File: src/rtl/pipe_pkg.sv
`default_nettype none
// ----------------------------------------------------------------------------
// pipe_pkg : shared state encoding and bubble constant for stage registers
// Rev 1.0
// ----------------------------------------------------------------------------
package pipe_pkg;

  typedef enum logic [1:0] {
    PS_EMPTY     = 2'd0,
    PS_FULL      = 2'd1,
    PS_SKID_FULL = 2'd2
  } ps_state_e;

  localparam logic [31:0] C_NOP_INSTR = 32'h0000_0000;

  // Occupancy is carried entirely by the slot valid bits; this names it.
  function automatic ps_state_e ps_decode(input logic main_v, input logic skid_v);
    if (skid_v)      return PS_SKID_FULL;
    else if (main_v) return PS_FULL;
    else             return PS_EMPTY;
  endfunction

endpackage
`default_nettype wire

File: src/rtl/pipe_slot.sv
`default_nettype none
// ----------------------------------------------------------------------------
// pipe_slot : one valid+payload register with load, drop and kill-to-bubble
// Rev 1.0
// ----------------------------------------------------------------------------
module pipe_slot #(
  parameter int           W       = 64,
  parameter logic [W-1:0] RST_VAL = '0
) (
  input  logic         clk,
  input  logic         rst_n,
  input  logic         load,
  input  logic         drop,
  input  logic         kill,
  input  logic [W-1:0] load_data,
  output logic         valid,
  output logic [W-1:0] data
);

  logic         valid_d, valid_q;
  logic [W-1:0] data_d,  data_q;

  // Kill beats load beats drop; a dropped entry keeps its payload visible.
  always_comb begin
    valid_d = valid_q;
    data_d  = data_q;
    if (kill) begin
      valid_d = 1'b0;
      data_d  = RST_VAL;
    end else if (load) begin
      valid_d = 1'b1;
      data_d  = load_data;
    end else if (drop) begin
      valid_d = 1'b0;
    end
  end

  always_ff @(posedge clk or negedge rst_n) begin
    if (!rst_n) begin
      valid_q <= 1'b0;
      data_q  <= RST_VAL;
    end else begin
      valid_q <= valid_d;
      data_q  <= data_d;
    end
  end

  assign valid = valid_q;
  assign data  = data_q;

endmodule
`default_nettype wire

File: src/rtl/pipe_stage_reg.sv
`default_nettype none
// ----------------------------------------------------------------------------
// pipe_stage_reg : valid/ready pipeline register, optional skid, flush, stall counter
// Rev 1.0
// ----------------------------------------------------------------------------
module pipe_stage_reg
  import pipe_pkg::*;
#(
  parameter int                 INSTR_W   = 32,
  parameter int                 PC_W      = 32,
  parameter int                 SKID      = 1,
  parameter logic [INSTR_W-1:0] NOP_INSTR = INSTR_W'(C_NOP_INSTR),
  parameter int                 CNT_W     = 16
) (
  input  logic               clk,
  input  logic               rst_n,
  input  logic               in_valid,
  output logic               in_ready,
  input  logic [INSTR_W-1:0] in_instr,
  input  logic [PC_W-1:0]    in_pc_plus_4,
  input  logic               flush,
  output logic               out_valid,
  input  logic               out_ready,
  output logic [INSTR_W-1:0] out_instr,
  output logic [PC_W-1:0]    out_pc_plus_4,
  output logic [CNT_W-1:0]   stall_cnt
);

  localparam int              PW     = INSTR_W + PC_W;
  localparam logic [PW-1:0]   BUBBLE = {NOP_INSTR, {PC_W{1'b0}}};
  localparam logic [CNT_W-1:0] CNT_MAX = {CNT_W{1'b1}};

  ps_state_e       state;
  logic            in_xfer, out_xfer;
  logic            main_load, main_drop, skid_load, skid_drop;
  logic            main_valid, skid_valid;
  logic [PW-1:0]   main_src, main_data, skid_data;
  logic [CNT_W-1:0] stall_cnt_d, stall_cnt_q;

  always_comb begin
    state     = ps_decode(main_valid, skid_valid);
    in_xfer   = in_valid && in_ready;
    out_xfer  = main_valid && out_ready;
    main_load = 1'b0;
    main_drop = 1'b0;
    skid_load = 1'b0;
    skid_drop = 1'b0;
    main_src  = {in_instr, in_pc_plus_4};
    unique case (state)
      PS_EMPTY: main_load = in_xfer;
      PS_FULL: begin
        // Without a skid slot, in_ready forces in_xfer to imply out_xfer here.
        if (in_xfer && out_xfer) main_load = 1'b1;
        else if (in_xfer)        skid_load = 1'b1;
        else if (out_xfer)       main_drop = 1'b1;
      end
      PS_SKID_FULL: begin
        if (out_xfer) begin
          main_load = 1'b1;
          main_src  = skid_data;
          skid_drop = 1'b1;
        end
      end
      default: ;
    endcase
  end

  pipe_slot #(
    .W       (PW),
    .RST_VAL (BUBBLE)
  ) u_main (
    .clk       (clk),
    .rst_n     (rst_n),
    .load      (main_load),
    .drop      (main_drop),
    .kill      (flush),
    .load_data (main_src),
    .valid     (main_valid),
    .data      (main_data)
  );

  if (SKID != 0) begin : g_skid
    pipe_slot #(
      .W       (PW),
      .RST_VAL ({PW{1'b0}})
    ) u_skid (
      .clk       (clk),
      .rst_n     (rst_n),
      .load      (skid_load),
      .drop      (skid_drop),
      .kill      (flush),
      .load_data ({in_instr, in_pc_plus_4}),
      .valid     (skid_valid),
      .data      (skid_data)
    );
    // Registered ready: depends only on a flop, never on out_ready.
    assign in_ready = !skid_valid;
  end else begin : g_no_skid
    assign skid_valid = 1'b0;
    assign skid_data  = {PW{1'b0}};
    assign in_ready   = !main_valid || out_ready;
  end

  always_comb begin
    stall_cnt_d = stall_cnt_q;
    if (main_valid && !out_ready && (stall_cnt_q != CNT_MAX))
      stall_cnt_d = stall_cnt_q + CNT_W'(1);
  end

  always_ff @(posedge clk or negedge rst_n) begin
    if (!rst_n) stall_cnt_q <= '0;
    else        stall_cnt_q <= stall_cnt_d;
  end

  assign out_valid                  = main_valid;
  assign {out_instr, out_pc_plus_4} = main_data;
  assign stall_cnt                  = stall_cnt_q;

endmodule
`default_nettype wire

File: config.mk
export PLATFORM = asap7
export DESIGN_NAME = pipe_stage_reg
export DESIGN_NICKNAME = d
export VERILOG_FILES = /design/src/rtl/pipe_pkg.sv /design/src/rtl/pipe_slot.sv /design/src/rtl/pipe_stage_reg.sv
export SDC_FILE = /design/constraint.sdc
export NUM_CORES = 1
export LEC_CHECK = 0
export ABC_AREA = 0
export BUFFER_PORTS_ARGS = -buffer_cell BUFx2_ASAP7_75t_R
export CORE_MARGIN = 1.2
export CORE_UTILIZATION = 25
export CORNER = WC
export CTS_CLUSTER_SIZE = 14
export DETAILED_ROUTE_END_ITERATION = 8
export HOLD_SLACK_MARGIN = 8.0
export PLACE_DENSITY_LB_ADDON = 0.25
export SLEW_MARGIN = 30
export SYNTH_ARGS = -nofsm -noshare
export SYNTH_HDL_FRONTEND = slang
export SYNTH_HIERARCHICAL = 1
export SYNTH_MINIMUM_KEEP_SIZE = 0
export SYNTH_SLANG_ARGS = --single-unit
File: constraint.sdc
# times in ps, capacitances in fF
create_clock -name clk -period 500 [get_ports clk]
set_input_delay 100 -clock clk [delete_from_list [all_inputs] [get_ports clk]]
set_output_delay 100 -clock clk [all_outputs]
set_load 2 [all_outputs]
# Yosys cells after proc, flatten, opt, wreduce, memory -nomap -nowiden
# Cells that the tools add are included.
dict set report word_totals {
  register_bits 146
  in_bits 69
}
dict set report op_classes {
  add_sub_neg 1
  n_eq_ne 3
  n_mux 24
  n_reduce_logical 12
}
# op count
set op_table {}
lappend op_table {{$mux W64} 6}
lappend op_table {{$add A16 B1 Y16 const B} 1}
lappend op_table {{$mux W1} 16}
lappend op_table {{$ne A16 B16 Y1 const B} 1}
lappend op_table {{$reduce_bool A3 Y1} 2}
lappend op_table {{$logic_and A1 B1 Y1} 5}
lappend op_table {{$reduce_bool A2 Y1} 2}
lappend op_table {{$pmux W1 S3} 1}
lappend op_table {{$eq A2 B1 Y1 const B} 1}
lappend op_table {{$eq A2 B2 Y1 const B} 1}
lappend op_table {{$logic_not A1 Y1} 2}
lappend op_table {{$logic_not A2 Y1} 1}
lappend op_table {{$mux W2} 1}

# Longest topological paths before layout
# Gate-level depths: netlist of run 1.
dict set report logic_depth {
  depth_word 8
  ltp_mapped 10
}

# Hierarchy
# The synthesis of run 1 kept the hierarchy.
# mod n_inst cells_each area_per_inst_um2 seq_area_each_um2
set by_module_without_submodules {}
lappend by_module_without_submodules {pipe_slot 2 347 49.076 24.640}
lappend by_module_without_submodules {pipe_stage_reg 1 233 25.355 6.065}

# Worst setup path before layout of run 1
# Ideal clock, no wire load.
dict set report synth_timing {
  path_type {reg2reg}
  from {register u_main.valid_q, in the netlist u_main/valid}
  to {register u_main.data_q[14], in the netlist u_main/data[14]}
  setup_time_ps 34.0
  arrival_ps 445.5
  t_required_ps 466.0
  slack_ps 20.5
  stages_incl_launch_ff 11
  path_buffers 2
  synth_period_minus_slack_ps 479.5
  cell_sequence {DFFASRHQNx1 INVx1 INVx1 OR3x1 INVx1 BUFx3 BUFx2 AND2x2 AO21x1 AND2x2 OA21x2}
}
dict set report synth_between {
  elab_chain_cells 6
  elab_cells_between_ends 15
}
# element line_no
set synth_rtl {}
lappend synth_rtl {{start, declared} pipe_slot.sv:20} ;# logic valid_d, valid_q;
lappend synth_rtl {{start signal, assigned} pipe_slot.sv:43} ;# valid_q <= valid_d;
lappend synth_rtl {{$mux W1} pipe_pkg.sv:19} ;# else if (main_v) return PS_FULL;
lappend synth_rtl {{$mux W2} pipe_pkg.sv:18} ;# if (skid_v) return PS_SKID_FULL;
lappend synth_rtl {{$eq A2 B2 Y1} pipe_stage_reg.sv:49} ;# unique case (state)
lappend synth_rtl {{$mux W64 *} pipe_stage_reg.sv:49}
lappend synth_rtl {{net main_src[14]} pipe_stage_reg.sv:37} ;# logic [PW-1:0] main_src, main_data, skid_data;
lappend synth_rtl {{$mux W64 *} pipe_slot.sv:30} ;# end else if (load) begin
lappend synth_rtl {{$mux W64 *} pipe_slot.sv:27} ;# if (kill) begin
lappend synth_rtl {{end signal, assigned} pipe_slot.sv:44} ;# data_q <= data_d;
lappend synth_rtl {{end, declared} pipe_slot.sv:21} ;# logic [W-1:0] data_d, data_q;
# The timed path passes the listed nets; every way through them passes the cells marked *. The select of a mux whose other input is x is not followed.
# A chain may end at the register's enable or synchronous reset.

# Final worst setup path of run 1
dict set report layout_timing {
  from {register g_skid.u_skid.valid_q, in the netlist g_skid.u_skid/valid}
  to {register u_main.data_q[37], in the netlist u_main/data[37]}
}
dict set report layout_between {
  elab_cells_between_ends 13
}
# element line_no
set layout_lines {}
lappend layout_lines {{start, declared} pipe_slot.sv:20}
lappend layout_lines {{start signal, assigned} pipe_slot.sv:43}
lappend layout_lines {{$mux W2} pipe_pkg.sv:18}
lappend layout_lines {{$eq A2 B2 Y1} pipe_stage_reg.sv:49}
lappend layout_lines {{$mux W64} pipe_stage_reg.sv:49}
lappend layout_lines {{net main_src[37]} pipe_stage_reg.sv:37}
lappend layout_lines {{$mux W64} pipe_slot.sv:30}
lappend layout_lines {{$mux W64} pipe_slot.sv:27}
# The timed path passes the listed nets, and every way through them passes these cells. The select of a mux whose other input is x is not followed.

==> results of run 1 <==
[stage by stage]
stage	instances	instance area [µm²]	total power [mW]	setup WS [ps]	hold WS, ps
finish	1396	149.6	0.7351	21.81	32.85
global route	1396	149.6	0.7670	8.552	31.34
CTS	1395	149.5	0.7467	20.60	9.846
detailed placement	1362	142.0	0.3901	30.71	88.78
global placement	1362	142.0	0.3900	31.73	87.38
floorplan	1070	129.8	0.3471	20.48	71.75
[area by class of cell]
| class | count | share of cell area [%] |
|---|---|---|
| Inverter | 152 | 4.512 |
| Sequential cell | 146 | 36.99 |
| Timing Repair Buffer | 188 | 10.16 |
| Clock buffer | 23 | 4.327 |
| Multi-Input combinational cell | 570 | 35.91 |
| Tie cell | 146 | 4.269 |
| Tap cell | 162 | 3.158 |
| Clock inverter | 9 | 0.6627 |
[report_power, final]
| part | internal (mW) | switching (mW) |
|---|---|---|
| sequential | 0.207 | 0.0187 |
| combinational | 0.0749 | 0.0821 |
| clock | 0.223 | 0.127 |
| total | 0.505 | 0.228 |
[worst max-delay path by stage]
| stage | endpoint | slack, ps | depth (start not counted) | startpoint |
|---|---|---|---|---|
| final | u_main/data[37] | 22 | 9 | g_skid.u_skid/valid |
| after floorplan | u_main/data[14] | 20 | 10 | u_main/valid |
| after global routing | u_main/data[33] | 9 | 9 | g_skid.u_skid/valid |
| after CTS | u_main/data[37] | 21 | 9 | g_skid.u_skid/valid |
| after detailed placement | u_main/data[37] | 31 | 9 | g_skid.u_skid/valid |
| after global placement | g_skid.u_skid/data[24] | 32 | 8 | out_ready |
[critical path, stage by stage, from the launching register on]
cell and delay (ps):
DFFASRHQNx1 98, INVx1 43, INVx2 22, OR3x1 62
INVx3 18, BUFx6f 43, AND2x2 50, AO21x1 26
AND2x2 30, OA21x2 30
[registers in the layout (all words and copies together), names as in the netlist]
signal and flops:
u_main/valid 1, g_skid.u_skid/data 64, stall_cnt 16, g_skid.u_skid/valid 1, u_main/data 64
[kinds of logic (layout without fill, tap and decap cells)]
family	count (synthesis)	in the layout	share of synthesized area [%]
buffers and inverters	208	372	11.58
AND/OR/NAND/NOR	359	359	26.21
flip-flops	146	146	44.81
XOR/XNOR	9	9	1.216
other	3	146	0.1062
AO/OA/AOI/OAI	202	202	16.08
[layer usage]
| metal | track usage, % | wire length [µm] | vias up |
|---|---|---|---|
| M1 | - | - | 3260 |
| M2 | 12.41 | 1154 | 4603 |
| M3 | 10.81 | 1275 | 311 |
| M4 | 2.435 | 183 | 111 |
| M5 | 2.173 | 118 | 0 |
| M6 | 0 | 0 | 0 |
| M7 | 0 | 0 | - |
[cells in the mapped netlist]
cell         instances
OR2x2                1
INVx1              151
OR4x2                3
AOI211x1             1
DFFASRHQNx1        146
NOR2x1             134
NAND2x1              3
AND5x1               2
XNOR2x1              4
BUFx3               14
AND3x1               3
OR4x1                5
OR3x1                9
TIEHIx1              3
AND2x2             184
OA21x2             130
AOI21x1              5
AND2x4              10
AO21x1              64
OAI21x1              2
BUFx2               16
BUFx12f             12
NOR3x1               1
BUFx8                2
INVx2                1
XNOR2x2              5
OR5x1                1
OR2x4                1
AND4x1               2
BUFx6f              12
==> impl_metrics.py, run 1 <==
metrics = {
    "timing": {
        "min_period_ps": 478.2,
        "fin_skew_ps": 10.89,
        "finalCritPeriodShare_pct": 95.64,
        "rsz0062_at_grt": "no",
        "hold_violations": 0,
        "setup-tns-final_ps": 0,
        "setup_viol": 0,
        "relSlewSlack_pct": 37.62,
        "max_slew.worst_pin.slew_ps": 199.6,
        "slew_viol_final": 0,
        "fmax_ghz": 2.091,
    },
    "global_route": {
        "grt_pass1_wl_um": 4284,
        "grt_overflow": 0,
        "grt_max_degree": 65,
        "grtUsageTotal_pct": 5.650,
        "grt_pass1_vias": 7988,
    },
    "final_layout": {
        "final_nets": 1290,
        "multi_input_area_um2": 53.73,
        "layout_commonest_cell": "AND2x2",
        "syn2layout_area_growth_pct": 21.13,
        "fin_util_pct": 30.90,
        "diodes": 0,
        "fillCellCount": 2351,
        "ff_latch_area_um2": 55.35,
        "drive_above_1_share_pct": 45.22,
        "final_cell_mix": "184 x AND2x2, 161 x BUFx2, 148 x INVx1",
    },
    "logic_synthesis": {
        "synth_cell_type_count": 30,
        "synthCells": 927,
        "ys_warn_count": 34,
        "synth_top_area_share_pct": 44.81,
        "synth.cell_area_um2": 123.5,
        "synth_area_per_cell_um2": 0.1332,
        "synth_seq_cells": 146,
        "yosysTopAreaCell": "DFFASRHQNx1",
        "seq_area_frac_synth_pct": 44.81,
        "ys_top_cells_by_area": "DFFASRHQNx1 45%, AND2x2 13%, OA21x2 11%, NOR2x1 9.5%, INVx1 5.3%",
    },
    "setup_path": {
        "r2r_cells": 9,
        "reg2reg_slack_ps": 22,
        "critPathKind": "reg2reg",
        "startpoint_type": "flop",
        "r2r_start": "g_skid.u_skid/valid",
        "worst-path-max-fanout": 36,
        "worstPathRequired_ps": 586,
        "regToRegEndpoint": "u_main/data[37]",
        "worstPathArrival_ps": 565,
        "endpoint_kind": "flop",
    },
    "clocking": {
        "insertion_delay_ps": 120,
        "clockBufferDepth": 2,
        "cts_sinks": 146,
        "postCtsSetupBuffers": 0,
        "post_cts_resized": 0,
        "cts.reportedPaths.clkPinSlew_ps": 20,
        "h-tree-depth": 4,
        "tritoncts": "built",
        "hold_buffers": 1,
        "numCtsBuffers": 17,
        "cts_root_buf": "BUFx8",
    },
    "floorplan": {
        "die-area_um2": 606.4,
        "ios": 151,
        "die_h_um": 24.63,
        "rows": 81,
        "start_util_pct": 25.51,
        "core_um2": 484.2,
        "die_w_um": 24.63,
    },
    "route": {
        "vias_per_cell": 5.935,
        "via_count": 8285,
        "drtIter0Drc": 157,
        "drc": 0,
        "drt-total-wl_um": 2731,
        "drt_first_pass_iters": 3,
        "routedWlPerCell_um": 1.956,
        "drtAntennaViolNets": 0,
    },
    "placed_design": {
        "gp_congestion": 0.5418,
        "port_buffers": 150,
        "detailed_place_hpwl_um": 1944,
    },
    "job": {
        "cap_violations": 0,
    },
    "hold_path": {
        "hold_path.class": "in2async",
    },
    "outcome": {
        "status": "finished clean",
    },
    "power_and_ir_drop": {
        "powerDensity_nw_per_um2": 4913,
        "peakVddDrop_uv": 1906,
        "p_leak_nw": 1843,
    },
}
(Power assumes the default switching activity.)
==> run 2, diff against run 1 <==
--- a/config.mk
+++ b/config.mk
@@ -5,7 +5,7 @@
 export SDC_FILE = /design/constraint.sdc
 export NUM_CORES = 1
 export LEC_CHECK = 0
-export ABC_AREA = 0
+export ABC_AREA = 1
 export BUFFER_PORTS_ARGS = -buffer_cell BUFx2_ASAP7_75t_R
 export CORE_MARGIN = 1.2
 export CORE_UTILIZATION = 25
@@ -13,7 +13,6 @@
 export CTS_CLUSTER_SIZE = 14
 export DETAILED_ROUTE_END_ITERATION = 8
 export HOLD_SLACK_MARGIN = 8.0
-export PLACE_DENSITY_LB_ADDON = 0.25
 export SLEW_MARGIN = 30
 export SYNTH_ARGS = -nofsm -noshare
 export SYNTH_HDL_FRONTEND = slang
==> run 2 against run 1 <==
Against the previous run: sequential power down 4%; power up 1.0%; die area up 14%; synthesized area up 15%; clock-buffer cell count down 1; critical path type unchanged; critical endpoint is now g_skid.u_skid/data[38].
==> impl_metrics.py, run 2 <==
metrics = {
    "outcome": {
        "status": "finished clean",
    },
    "route": {
        "routedWlPerCell_um": 2.127,
        "drtAntennaViolNets": 0,
        "via_count": 9002,
        "drt-total-wl_um": 3087,
        "drt_first_pass_iters": 4,
        "vias_per_cell": 6.204,
        "drc": 0,
        "drtIter0Drc": 129,
    },
    "floorplan": {
        "start_util_pct": 25.47,
        "die_w_um": 26.24,
        "ios": 151,
        "rows": 87,
        "core_um2": 558.1,
        "die-area_um2": 688.7,
        "die_h_um": 26.24,
    },
    "timing": {
        "fmax_ghz": 2.135,
        "slew_viol_final": 0,
        "max_slew.worst_pin.slew_ps": 208.5,
        "relSlewSlack_pct": 34.84,
        "rsz0062_at_grt": "no",
        "finalCritPeriodShare_pct": 93.66,
        "setup_slack_ps": 31.71,
        "setup_viol": 0,
        "setup-tns-final_ps": 0,
        "min_period_ps": 468.3,
        "hold_violations": 0,
        "fin_skew_ps": 10.99,
    },
    "clocking": {
        "cts_sinks": 146,
        "tritoncts": "built",
        "h-tree-depth": 4,
        "cts_root_buf": "BUFx8",
        "insertion_delay_ps": 121,
        "clockBufferDepth": 2,
        "numCtsBuffers": 17,
        "cts.reportedPaths.clkPinSlew_ps": 19,
    },
    "setup_path": {
        "crit_chain": "INVx1 -> AND2x2 -> INVx2 -> NOR2x1 -> NOR2x2 -> BUFx6f -> NAND2x1 -> NAND2x2",
        "cp_num_buf_inv": 3,
        "cp.depth": 8,
        "worstPathRequired_ps": 584,
        "endpoint_kind": "flop",
        "worstPathArrival_ps": 552,
        "worst-path-max-fanout": 37,
        "regToRegEndpoint": "g_skid.u_skid/data[38]",
        "r2r_cells": 8,
        "max_stage_delay_ps": 79,
        "critPathKind": "reg2reg",
        "path_delay_family": "simple AND/OR/NAND/NOR gates",
        "startpoint_type": "flop",
        "cp_slowest_cell": "DFFASRHQNx1",
        "reg2reg_slack_ps": 32,
        "r2r_start": "u_main/valid",
    },
    "final_layout": {
        "fillCellCount": 2538,
        "multi_input_area_um2": 72.73,
        "final_nets": 1333,
        "layout_commonest_cell": "NAND2x1",
        "ff_latch_area_um2": 55.35,
        "stdcell_area_um2": 169.1,
        "final_cell_mix": "164 x NAND2x1, 159 x BUFx2, 148 x INVx1",
        "syn2layout_area_growth_pct": 18.98,
        "diodes": 0,
        "drive_above_1_share_pct": 33.91,
    },
    "global_route": {
        "grt_pass1_wl_um": 4803,
        "grt_max_degree": 71,
        "grt_pass1_vias": 8756,
        "grt_overflow": 0,
        "grtUsageTotal_pct": 5.605,
    },
    "power_and_ir_drop": {
        "peakVddDrop_uv": 1884,
        "power_mw": 0.7426,
        "powerDensity_nw_per_um2": 4392,
        "p_leak_nw": 1679,
    },
    "placed_design": {
        "port_buffers": 150,
        "gp_congestion": 0.5274,
        "dp_slack_ps": 27.48,
        "detailed_place_hpwl_um": 2217,
        "placed_cell_area_um2": 161.1,
    },
    "hold_path": {
        "hold_path.class": "in2reg",
        "hold_path_end": "g_skid.u_skid/data[30]",
        "holdPathStages": 3,
        "worstHoldStart": "in_pc_plus_4[30]",
    },
    "logic_synthesis": {
        "synth_top_area_share_pct": 38.94,
        "ys_top_cells_by_area": "DFFASRHQNx1 39%, NAND3x1 14%, NAND2x2 13%, NAND2x1 10%, OA21x2 4.6%",
        "synthTopCellsByCount": "164 x NAND2x1, 149 x INVx1, 146 x DFFASRHQNx1",
        "yosysMostFrequentCell": "NAND2x1",
        "yosysTopAreaCell": "DFFASRHQNx1",
        "synth_seq_cells": 146,
        "synth_area_per_cell_um2": 0.1452,
        "synth_cell_type_count": 25,
        "ys_warn_count": 34,
        "synthCells": 979,
        "synth.cell_area_um2": 142.1,
        "seq_area_frac_synth_pct": 38.94,
        "synth-main-ff-cell": "DFFASRHQNx1",
        "async_flop_share_pct": 100.0,
    },
    "job": {
        "cap_violations": 0,
    },
}
==> run 2: changes by cell type in the layout (fill, tap and decap cells not counted), sizes merged, moves of 11 or more <==
cell	previous run	this run
AND2	194	4
NAND2	3	286
NAND3	0	128
NOR2	134	27
OA21	130	64
XOR2	0	11
==> run 2: area by class of cell <==
type                    instances  area share (%)
inverters                     156           4.190
multi-input cells             610           43.01
well taps                     174           3.001
clock buffers                  22           3.552
tie cells                     146           3.777
clock inverters                10          0.5432
flip-flops and latches        146           32.73
repair buffers                187           9.200
==> run 2: worst max-delay path by stage <==
stage / start / endpoint / slack, ps
6_report: u_main/valid / g_skid.u_skid/data[38] / 32
5_1_grt: u_main/valid / g_skid.u_skid/data[35] / 14
4_1_cts: u_main/valid / g_skid.u_skid/data[31] / 39
3_5_place_dp: out_ready / g_skid.u_skid/data[29] / 27
3_3_place_gp: out_ready / g_skid.u_skid/data[36] / 39
2_1_floorplan: u_main/valid / u_main/data[10] / 23
==> run 2: power by group <==
part           switching, mW  leakage, nW  internal, mW  total [mW]
clock network          0.130          144         0.209       0.339
logic                  0.117         1250        0.0694       0.188
registers             0.0146          286         0.201       0.216
==> run 2: kinds of logic after synthesis <==
logic type / share of synthesized area [%]
other: 0.09233
xor gates and xnor gates: 1.241
AOI/OAI and AO/OA: 9.930
DFF: 38.94
and+or+nand+nor: 40.00
buffers and inverters: 9.797
==> run 2: repair_timing <==
| item | 4_1_cts | 5_1_grt |
|---|---|---|
| hold endpoints to repair | 21 | 7 |
| hold buffers | 1 | 1 |
| gates resized for setup | 0 | 0 |
| setup buffers | 0 | 0 |
==> run 2: metrics by stage <==
stage,instances,utilization [%],hold slack [ps]
after floorplan,1122,-,71.75
after global placement,1413,28.86,94.53
after detailed placement,1413,28.86,94.91
after CTS,1446,30.12,14.56
after global routing,1451,30.30,10.61
final,1451,30.30,18.23
==> run 2: worst register-to-register path, stage by stage, from the launching register on <==
cell         delay [ps]
DFFASRHQNx1          79
INVx1                36
AND2x2               52
INVx2                29
NOR2x1               45
NOR2x2               29
BUFx6f               55
NAND2x1              84
NAND2x2              27
==> run 2: per-layer routing <==
| layer | global-route usage [%] | wire [µm] |
|---|---|---|
| M3 | 10.98 | 1498 |
| M2 | 11.83 | 1208 |
| M5 | 1.846 | 110 |
| M7 | 0 | 0 |
| M6 | 0 | 0 |
| M4 | 2.826 | 270 |
==> run 3, diff against run 2 <==
--- a/config.mk
+++ b/config.mk
@@ -13,7 +13,7 @@
 export CTS_CLUSTER_SIZE = 14
 export DETAILED_ROUTE_END_ITERATION = 8
 export HOLD_SLACK_MARGIN = 8.0
-export SLEW_MARGIN = 30
+export SLEW_MARGIN = 25
 export SYNTH_ARGS = -nofsm -noshare
 export SYNTH_HDL_FRONTEND = slang
 export SYNTH_HIERARCHICAL = 1
==> constraint.sdc (replaced) <==
# times in ps, capacitances in fF
create_clock -name clk -period 590 [get_ports clk]
set_input_delay 118 -clock clk [delete_from_list [all_inputs] [get_ports clk]]
set_output_delay 118 -clock clk [all_outputs]
set_load 2 [all_outputs]
==> run 3 against run 2 <==
Against the previous run: maximum frequency grew 0.18%; final cell count shrank 0.69%; global-route usage shrank 0.092 points; largest power group unchanged; highest routed layer unchanged.
==> impl_metrics.py, run 3 (synthesis results as in run 2) <==
metrics = {
    "floorplan": {
        "rows": 87,
        "die-area_um2": 688.7,
        "core_um2": 558.1,
        "die_w_um": 26.24,
        "start_util_pct": 25.47,
        "ios": 151,
        "die_h_um": 26.24,
    },
    "timing": {
        "relSlewSlack_pct": 36.10,
        "fin_skew_ps": 9.969,
        "max_slew.worst_pin.slew_ps": 204.5,
        "setup_slack_ps": 122.5,
        "finalCritPeriodShare_pct": 79.23,
        "slew_viol_final": 0,
        "setup_viol": 0,
        "fmax_ghz": 2.139,
        "fin_worst_hold_slack_ps": 34.79,
        "rsz0062_at_grt": "no",
        "min_period_ps": 467.5,
        "hold_violations": 0,
        "setup-tns-final_ps": 0,
    },
    "placed_design": {
        "dp_cells": 1407,
        "placed_cell_area_um2": 160.5,
        "gp_congestion": 0.5229,
        "port_buffers": 150,
        "dp_slack_ps": 83.36,
        "detailed_place_hpwl_um": 2190,
    },
    "route": {
        "drt_first_pass_iters": 4,
        "drtIter0Drc": 165,
        "drc": 0,
        "wl_m3_um": 1485,
        "routedWlPerCell_um": 2.111,
        "drtAntennaViolNets": 0,
        "via_count": 8988,
        "top_layer": "M5",
        "wl_m2_um": 1205,
        "m4_length_um": 234,
        "drt-total-wl_um": 3042,
        "vias_per_cell": 6.237,
    },
    "clocking": {
        "h-tree-depth": 4,
        "cts_root_buf": "BUFx8",
        "insertion_delay_ps": 121,
        "clockBufferDepth": 2,
        "cts.reportedPaths.clkPinSlew_ps": 19,
        "tritoncts": "built",
        "cts_sinks": 146,
        "post_cts_resized": 0,
        "numCtsBuffers": 17,
    },
    "final_layout": {
        "syn2layout_area_growth_pct": 18.55,
        "final_nets": 1326,
        "layout_commonest_cell": "NAND2x1",
        "fillCellCount": 2492,
        "stdcell_area_um2": 168.5,
        "final_cell_mix": "164 x NAND2x1, 156 x BUFx2, 148 x INVx1",
        "drive_above_1_share_pct": 33.39,
        "fin_util_pct": 30.19,
        "instances_no_fill": 1441,
        "diodes": 0,
    },
    "global_route": {
        "grt_overflow": 0,
        "grt_pass1_wl_um": 4765,
        "grtUsageTotal_pct": 5.513,
        "grt_max_degree": 71,
        "grt_pass1_vias": 8701,
    },
    "hold_path": {
        "hold_path.class": "in2reg",
        "holdPathStages": 3,
    },
    "setup_path": {
        "worst-path-max-fanout": 22,
        "crit_chain": "INVx1 -> INVx1 -> NAND2x1 -> AOI21x1 -> NOR2x2 -> BUFx5 -> NAND2x1 -> NAND2x2",
        "startpoint_type": "flop",
        "r2r_cells": 8,
        "path_delay_family": "simple AND/OR/NAND/NOR gates",
        "worstPathArrival_ps": 555,
        "worstPathRequired_ps": 678,
        "critPathKind": "reg2reg",
        "cp.depth": 8,
        "endpoint_kind": "flop",
        "max_stage_delay_ps": 84,
        "cp_slowest_cell": "DFFASRHQNx1",
        "cp_num_buf_inv": 3,
    },
    "power_and_ir_drop": {
        "p_leak_nw": 1668,
        "peakVddDrop_uv": 1971,
        "power_mw": 0.6287,
        "powerDensity_nw_per_um2": 3732,
    },
    "outcome": {
        "status": "finished clean",
    },
    "job": {
        "cap_violations": 0,
    },
}
[run 3: cell type report]
class / count / area [µm²] / area share [%]
Tap cell: 174 / 5.074 / 3.011
Inverter: 156 / 7.086 / 4.206
Multi-Input combinational cell: 610 / 72.73 / 43.16
Clock buffer: 22 / 6.269 / 3.721
Sequential cell: 146 / 55.35 / 32.85
Tie cell: 146 / 6.386 / 3.790
Timing Repair Buffer: 180 / 15.02 / 8.913
Clock inverter: 7 / 0.5832 / 0.3461
[run 3: power breakdown]
part | leakage, nW | internal [mW] | total, mW | switching, mW
Clock | 145 | 0.183 | 0.287 | 0.104
Sequential | 286 | 0.170 | 0.183 | 0.0124
Combinational | 1240 | 0.0586 | 0.159 | 0.0989
[run 3: what timing repair did]
action / 4_1_cts / 5_1_grt
endpoints found under the hold margin: 0 / 2
hold buffers: 0 / 2
endpoints found under the setup margin: 0 / 0
setup buffers: 0 / 0
[run 3: final timing paths]
path	from	endpoint	slack, ps
min reg2reg	stall_cnt[15]	stall_cnt[15]	95
min	in_instr[28]	g_skid.u_skid/data[60]	35
min in group asynchronous	rst_n	u_main/data[48]	41
max reg2reg	g_skid.u_skid/valid	u_main/data[37]	123
max	g_skid.u_skid/valid	u_main/data[37]	123
max in group asynchronous	rst_n	u_main/data[63]	428
[run 3: worst min-delay path: stages]
cell and delay, ps:
BUFx2 28, NAND3x1 21, NAND2x1 13
[run 3: layer usage]
metal / vias up / GRT usage (%)
M7: - / 0
M6: 0 / 0
M5: 0 / 1.927
M4: 118 / 2.556
M3: 364 / 10.77
M2: 5090 / 11.76
M1: 3416 / -
